**config.mk**
```make
export PLATFORM = asap7
export DESIGN_NAME = branch_predict_unit
export DESIGN_NICKNAME = d
export VERILOG_FILES = /design/src/rtl/branch_predict_unit.sv
export SDC_FILE = /design/constraint.sdc
export NUM_CORES = 2
export LEC_CHECK = 0
export BUFFER_PORTS_ARGS = -buffer_cell BUFx2_ASAP7_75t_R
export CORE_MARGIN = 1
export CORE_UTILIZATION = 60
export CORNER = WC
export DETAILED_ROUTE_END_ITERATION = 8
export PLACE_DENSITY_LB_ADDON = 0.05
export SETUP_SLACK_MARGIN = 5.0
export SLEW_MARGIN = 20
export SYNTH_ARGS = -nofsm -noshare
export SYNTH_HDL_FRONTEND = slang
export SYNTH_SLANG_ARGS = --single-unit
```
**constraint.sdc**
```tcl
# times in ps, capacitances in fF
create_clock -name clk -period 1000 [get_ports clk]
set_input_delay 100 -clock clk [delete_from_list [all_inputs] [get_ports clk]]
set_output_delay 100 -clock clk [all_outputs]
set_load 1 [all_outputs]
```
**src/rtl/branch_predict_unit.sv**
```systemverilog
// Branch resolution and BTB-based next-PC prediction.
// Direct-mapped BTB with 2-bit counters; EX resolution drives a registered redirect.
module branch_predict_unit #(
  parameter int XLEN      = 32,
  parameter int BTB_DEPTH = 16,
  parameter int OP_W      = 6
) (
  input  logic            clk,
  input  logic            rst_n,
  input  logic [XLEN-1:0] if_pc,
  output logic            pred_taken,
  output logic [XLEN-1:0] pred_target,
  input  logic            ex_valid,
  input  logic            ex_stall,
  input  logic [OP_W-1:0] alu_op,
  input  logic [XLEN-1:0] reg_data1,
  input  logic [XLEN-1:0] reg_data2,
  input  logic [XLEN-1:0] imm,
  input  logic [XLEN-1:0] ex_pc,
  input  logic            ex_pred_taken,
  input  logic [XLEN-1:0] ex_pred_target,
  output logic            flush,
  output logic [XLEN-1:0] redirect_pc,
  output logic [XLEN-1:0] link_addr,
  output logic [31:0]     br_count,
  output logic [31:0]     mispred_count
);

  localparam int IDX_W = $clog2(BTB_DEPTH);
  localparam int TAG_W = XLEN - IDX_W - 2;

  localparam logic [OP_W-1:0] OP_BEQ  = OP_W'(6'b001011);
  localparam logic [OP_W-1:0] OP_BLT  = OP_W'(6'b001100);
  localparam logic [OP_W-1:0] OP_BGE  = OP_W'(6'b001101);
  localparam logic [OP_W-1:0] OP_JAL  = OP_W'(6'b001110);
  localparam logic [OP_W-1:0] OP_BNE  = OP_W'(6'b001111);
  localparam logic [OP_W-1:0] OP_BLTU = OP_W'(6'b010000);
  localparam logic [OP_W-1:0] OP_BGEU = OP_W'(6'b010001);
  localparam logic [OP_W-1:0] OP_JALR = OP_W'(6'b010010);

  localparam logic [XLEN-1:0] PC_STEP = XLEN'(32'd4);

  logic             r_valid  [BTB_DEPTH];
  logic [TAG_W-1:0] r_tag    [BTB_DEPTH];
  logic [XLEN-1:0]  r_target [BTB_DEPTH];
  logic [1:0]       r_ctr    [BTB_DEPTH];

  logic            r_flush;
  logic [XLEN-1:0] r_redirect_pc;
  logic [31:0]     r_br_count;
  logic [31:0]     r_mispred_count;

  logic [IDX_W-1:0] w_if_idx;
  logic [TAG_W-1:0] w_if_tag;
  logic             w_if_hit;
  logic [IDX_W-1:0] w_ex_idx;
  logic [TAG_W-1:0] w_ex_tag;
  logic             w_ex_hit;

  logic            w_is_br;
  logic            w_is_jal;
  logic            w_is_jalr;
  logic            w_br_taken;
  logic            w_is_jump;
  logic            w_is_ctrl;
  logic            w_taken;
  logic [XLEN-1:0] w_br_target;
  logic [XLEN-1:0] w_jalr_sum;
  logic [XLEN-1:0] w_target;
  logic [XLEN-1:0] w_fallthru;
  logic [XLEN-1:0] w_redirect;
  logic            w_mispred;
  logic            w_resolve;
  logic            w_write;
  logic [1:0]      w_ctr_cur;
  logic [1:0]      w_ctr_next;

  // Fetch-side lookup reads the pre-update array, giving read-before-write for free.
  assign w_if_idx    = if_pc[IDX_W+1:2];
  assign w_if_tag    = if_pc[XLEN-1:IDX_W+2];
  assign w_if_hit    = r_valid[w_if_idx] && (r_tag[w_if_idx] == w_if_tag);
  assign pred_taken  = w_if_hit && r_ctr[w_if_idx][1];
  assign pred_target = w_if_hit ? r_target[w_if_idx] : (if_pc + PC_STEP);

  assign w_ex_idx  = ex_pc[IDX_W+1:2];
  assign w_ex_tag  = ex_pc[XLEN-1:IDX_W+2];
  assign w_ex_hit  = r_valid[w_ex_idx] && (r_tag[w_ex_idx] == w_ex_tag);
  assign w_ctr_cur = r_ctr[w_ex_idx];

  // Opcode decode and branch condition evaluation.
  always_comb begin
    w_is_br    = 1'b0;
    w_is_jal   = 1'b0;
    w_is_jalr  = 1'b0;
    w_br_taken = 1'b0;
    case (alu_op)
      OP_BEQ:  begin w_is_br = 1'b1; w_br_taken = (reg_data1 == reg_data2); end
      OP_BNE:  begin w_is_br = 1'b1; w_br_taken = (reg_data1 != reg_data2); end
      OP_BLT:  begin w_is_br = 1'b1; w_br_taken = ($signed(reg_data1) <  $signed(reg_data2)); end
      OP_BGE:  begin w_is_br = 1'b1; w_br_taken = ($signed(reg_data1) >= $signed(reg_data2)); end
      OP_BLTU: begin w_is_br = 1'b1; w_br_taken = (reg_data1 <  reg_data2); end
      OP_BGEU: begin w_is_br = 1'b1; w_br_taken = (reg_data1 >= reg_data2); end
      OP_JAL:  w_is_jal  = 1'b1;
      OP_JALR: w_is_jalr = 1'b1;
      default: begin
        w_is_br    = 1'b0;
        w_br_taken = 1'b0;
      end
    endcase
  end

  assign w_is_jump   = w_is_jal || w_is_jalr;
  assign w_is_ctrl   = w_is_br || w_is_jump;
  assign w_taken     = w_is_jump || w_br_taken;
  assign w_br_target = ex_pc + imm;
  assign w_jalr_sum  = reg_data1 + imm;
  assign w_target    = w_is_jalr ? {w_jalr_sum[XLEN-1:1], 1'b0} : w_br_target;
  assign w_fallthru  = ex_pc + PC_STEP;
  assign w_redirect  = w_taken ? w_target : w_fallthru;
  assign link_addr   = w_fallthru;

  assign w_mispred = (w_taken != ex_pred_taken) || (w_taken && (ex_pred_target != w_target));
  // The instruction in EX during a flush cycle is wrong-path and must not resolve.
  assign w_resolve = ex_valid && !ex_stall && !r_flush && w_is_ctrl;
  assign w_write   = w_resolve && (w_ex_hit || w_taken);

  // Next counter value: jumps pin to strong-taken, new branches start weak-taken.
  always_comb begin
    w_ctr_next = w_ctr_cur;
    if (w_is_jump) begin
      w_ctr_next = 2'b11;
    end else if (!w_ex_hit) begin
      w_ctr_next = 2'b10;
    end else if (w_taken) begin
      w_ctr_next = (w_ctr_cur == 2'b11) ? 2'b11 : (w_ctr_cur + 2'd1);
    end else begin
      w_ctr_next = (w_ctr_cur == 2'b00) ? 2'b00 : (w_ctr_cur - 2'd1);
    end
  end

  // BTB storage: clear on reset, otherwise train on resolution.
  always_ff @(posedge clk) begin
    if (!rst_n) begin
      for (int i = 0; i < BTB_DEPTH; i++) begin
        r_valid[i]  <= 1'b0;
        r_tag[i]    <= '0;
        r_target[i] <= '0;
        r_ctr[i]    <= 2'b01;
      end
    end else if (w_write) begin
      r_valid[w_ex_idx] <= 1'b1;
      r_tag[w_ex_idx]   <= w_ex_tag;
      r_ctr[w_ex_idx]   <= w_ctr_next;
      if (w_taken) begin
        r_target[w_ex_idx] <= w_target;
      end
    end
  end

  // Redirect strobe, corrected PC and statistics.
  always_ff @(posedge clk) begin
    if (!rst_n) begin
      r_flush         <= 1'b0;
      r_redirect_pc   <= '0;
      r_br_count      <= 32'd0;
      r_mispred_count <= 32'd0;
    end else begin
      r_flush <= w_resolve && w_mispred;
      if (w_resolve) begin
        r_br_count <= r_br_count + 32'd1;
        if (w_mispred) begin
          r_mispred_count <= r_mispred_count + 32'd1;
          r_redirect_pc   <= w_redirect;
        end
      end
    end
  end

  assign flush         = r_flush;
  assign redirect_pc   = r_redirect_pc;
  assign br_count      = r_br_count;
  assign mispred_count = r_mispred_count;

endmodule

```
==> results.txt <==
Result of the run -> complete, no violations
Synthesis-to-finish area growth -> 5.002%
Internal power component -> 1598 uW
Detail Route Antenna Nets -> 0
Leakage power total -> 13.68 uW
I/O pin cnt -> 365
Switching Share -> 28.32%
Via count of the first global-routing pass -> 69906
DR pass1 iterations -> 5
DP Wirelength -> 20.85 mm
Port bufs -> 364
Design Area, Final -> 1042 um^2
Routed via count -> 83143
Sequential area share after synthesis -> 31.54%
Flip-flop and latch count after synthesis -> 1073
Number of placement rows -> 150
Arrival time at the worst endpoint -> 895 ps
Clock latency on the worst-skew pair -> 181 ps
H-tree Lvls -> 2
NetSw -> 636.9 uW
Layout filler cell count -> 9123
Setup repair after global routing missed its margin -> yes
Share of cells above drive strength 1 -> 26.82%
Global-route congestion overflow total -> 0
Final worst-path cycle share -> 99.51%
Fin. Hold Viols -> 0
Mean area per synthesized cell -> 0.1149 um^2
Total routing usage reported by global routing -> 19.55%
Clock Skews -> 36.17 ps
Sink count of the clock tree -> 1073
Clock Power Share -> 35.5%
Initial Util -> 60.32%
Worst voltage drop across the vdd grid -> 1.804 mV
Number of distinct library cells after synthesis -> 44
Max transition margin -> 12.96%
Core region area -> 1645 um^2
Max-slew violation count -> 0
Yosys synthesis warning count -> 1
Kind of launch point of the worst setup path -> register
Total power divided by cell area -> 2159 nW/um^2
Average wire per cell in the routed design -> 3.410 um
Die width -> 42.66 um
Worst endpoint required time -> 900 ps
Part of the total power dissipated in sequential elements -> 44.6%
Combined area of all synthesized cells -> 992.0 um^2
Number of buffers created by CTS -> 60
Total routed wirelength -> 30.96 mm
Number of nets in the synthesized netlist -> 8839
Total Negative Setup Slacks -> 0 ps
Placed cell area -> 1007 um^2
Die area -> 1820 um^2
TritonCTS clock tree -> done
DRC viols -> 0
Most frequently used flop master after synthesis -> DFFHQNx1_ASAP7_75t_R
Maximum number of pins on one net before global-route repair -> 117
Mapped Cells -> 8634
Count of maximum capacitance violations -> 0
Pin slew with the least headroom to its limit -> 278.5 ps
Count of nets after finishing -> 8860
Worst hold stages -> 2
Top achievable clock speed -> 1005 MHz
Register clock-pin slew on the reported worst setup and hold paths -> 25 ps
Vias/cell -> 9.158
N_diodes -> 0
Final period demand of the worst path -> 995.1 ps
Cell chosen for the clock root -> BUFx8_ASAP7_75t_R
Async S/R FF share, synth -> 0%
Number of endpoints failing setup at the final stage -> 0
Clock tree buffer depth -> 3
Number of design-rule violations left by the first detailed-router iteration -> 2675
Vertical die dimension -> 42.66 um
Routability cong. -> 0.6409
Min-delay worst type -> in2reg
Part of the total power dissipated in combinational logic -> 19.8%
First-pass GRT wire length -> 43.52 mm
R2R depth -> 13
Maximum fanout along the worst path -> 7
Capturing element type of the critical path -> primary output
Classification of the worst setup path -> reg2out
## cells in the mapped netlist (all sizes together) (71+ instances only)
master,count,share of area [%]
OR2,71,0.63
OA21,84,0.86
NOR2,158,1.4
OR3,634,5.6
AND2,214,1.9
NAND2,782,6.9
AO21,990,8.7
BUF,818,6.2
OA211,725,8.5
AOI21,84,0.99
AND3,1003,8.8
INV,1024,4.5
OAI21,272,3.2
DFFHQN,1073,32
AND4,101,1.0
XNOR2,159,2.6
XOR2,88,1.4
## sequential cells by signal (all words and copies together), names as in the netlist
register / count
br_count: 32
redirect_pc: 32
r_target: 512
r_valid: 16
flush: 1
r_ctr: 32
mispred_count: 32
r_tag: 416
## placed cells by master (no fill, tap or decap), types with 213 or more instances in the layout
cell type / synthesis / final
AND2x2_ASAP7_75t_R: 213 / 213
AND3x1_ASAP7_75t_R: 1003 / 1003
AO21x1_ASAP7_75t_R: 989 / 988
BUFx2_ASAP7_75t_R: 766 / 543
DFFHQNx1_ASAP7_75t_R: 1073 / 1073
INVx1_ASAP7_75t_R: 1024 / 1017
NAND2x1_ASAP7_75t_R: 781 / 781
OA211x2_ASAP7_75t_R: 725 / 725
OAI21x1_ASAP7_75t_R: 272 / 272
OR3x1_ASAP7_75t_R: 634 / 634
## metrics by stage
step                      setup slack (ps)  hold slack (ps)  std cells  utilization, %  total power (uW)
after floorplan                      47.70            82.76       8634               -              1381
after global placement               2.058            86.21       8942           61.25              1471
after detailed placement            -3.638            86.21       8942           61.25              1473
after CTS                           -4.403            5.627       9064           63.03              2233
after global routing                -15.44            8.913       9079           63.33              2285
final                                4.882            20.19       9079           63.33              2249
## power groups by stage
stage	sequential, uW	combinational [uW]	clock [uW]
6_report	1000	446	799
5_1_grt	1000	458	824
4_1_cts	1000	434	794
3_5_place_dp	1040	433	0
3_3_place_gp	1040	431	0
2_1_floorplan	1040	341	0
## worst paths after layout
check	startpoint	end	slack [ps]
worst max register to register	mispred_count[2]	mispred_count[26]	66
worst min-delay path	ex_pc[24]	r_tag[0][18]	20
worst min register to register	redirect_pc[16]	redirect_pc[16]	88
worst max-delay path	r_tag[3][19]	pred_target[1]	5
## area by class of cell
type                    instances  area (um^2)  share of cell area [%]
well taps                     376        10.96                   1.053
multi-input cells            5719        573.5                   55.06
repair buffers                777        71.57                   6.872
clock buffers                  92        24.48                   2.350
inverters                    1024        45.05                   4.325
clock inverters                18        3.106                  0.2982
flip-flops and latches       1073        312.9                   30.04
## routing by layer
layer | vias to the layer above | part of all wire, % | global-route usage, % | wire length [um]
M1 | 29596 | - | - | -
M2 | 45065 | 31 | 44.31 | 9733
M3 | 7665 | 48 | 40.14 | 14920
M4 | 786 | 17 | 6.595 | 5150
M5 | 29 | 3.6 | 4.341 | 1129
M6 | 2 | 0.071 | 0 | 22
M7 | - | 0 | 0 | 0
## worst max-delay path: stages, from the launching register on
cell	delay, ps
DFFHQNx1_ASAP7_75t_R	95
NAND2x1_ASAP7_75t_R	19
OA211x2_ASAP7_75t_R	55
OR3x1_ASAP7_75t_R	44
OA211x2_ASAP7_75t_R	56
NOR2x1_ASAP7_75t_R	58
OA21x2_ASAP7_75t_R	55
AND5x1_ASAP7_75t_R	57
AND5x1_ASAP7_75t_R	61
AND4x2_ASAP7_75t_R	72
BUFx12f_ASAP7_75t_R	40
BUFx12f_ASAP7_75t_R	33
NOR2x2_ASAP7_75t_R	12
AO21x1_ASAP7_75t_R	33
BUFx3_ASAP7_75t_R	27
## cell families after synthesis
| family | count (synthesis) | share of synthesized area (%) |
|---|---|---|
| buffers and inverters | 1842 | 10.71 |
| adder cells (fa/ha/maj) | 42 | 0.5703 |
| AND/OR/NAND/NOR | 3113 | 28.10 |
| flip-flops | 1073 | 31.54 |
| AO/OA/AOI/OAI | 2317 | 25.08 |
| XOR/XNOR | 247 | 3.996 |
## repair_timing
| item | CTS | global route |
|---|---|---|
| endpoints found under the setup margin | 32 | 32 |
| hold buffers | 4 | 0 |
| gates resized for setup | 16 | 17 |
| setup buffers | 8 | 3 |
| hold endpoints to repair | 31 | 0 |
| gates cloned | 0 | 1 |
| pin swaps | 10 | 6 |
Power figures use the tool's default switching activity.
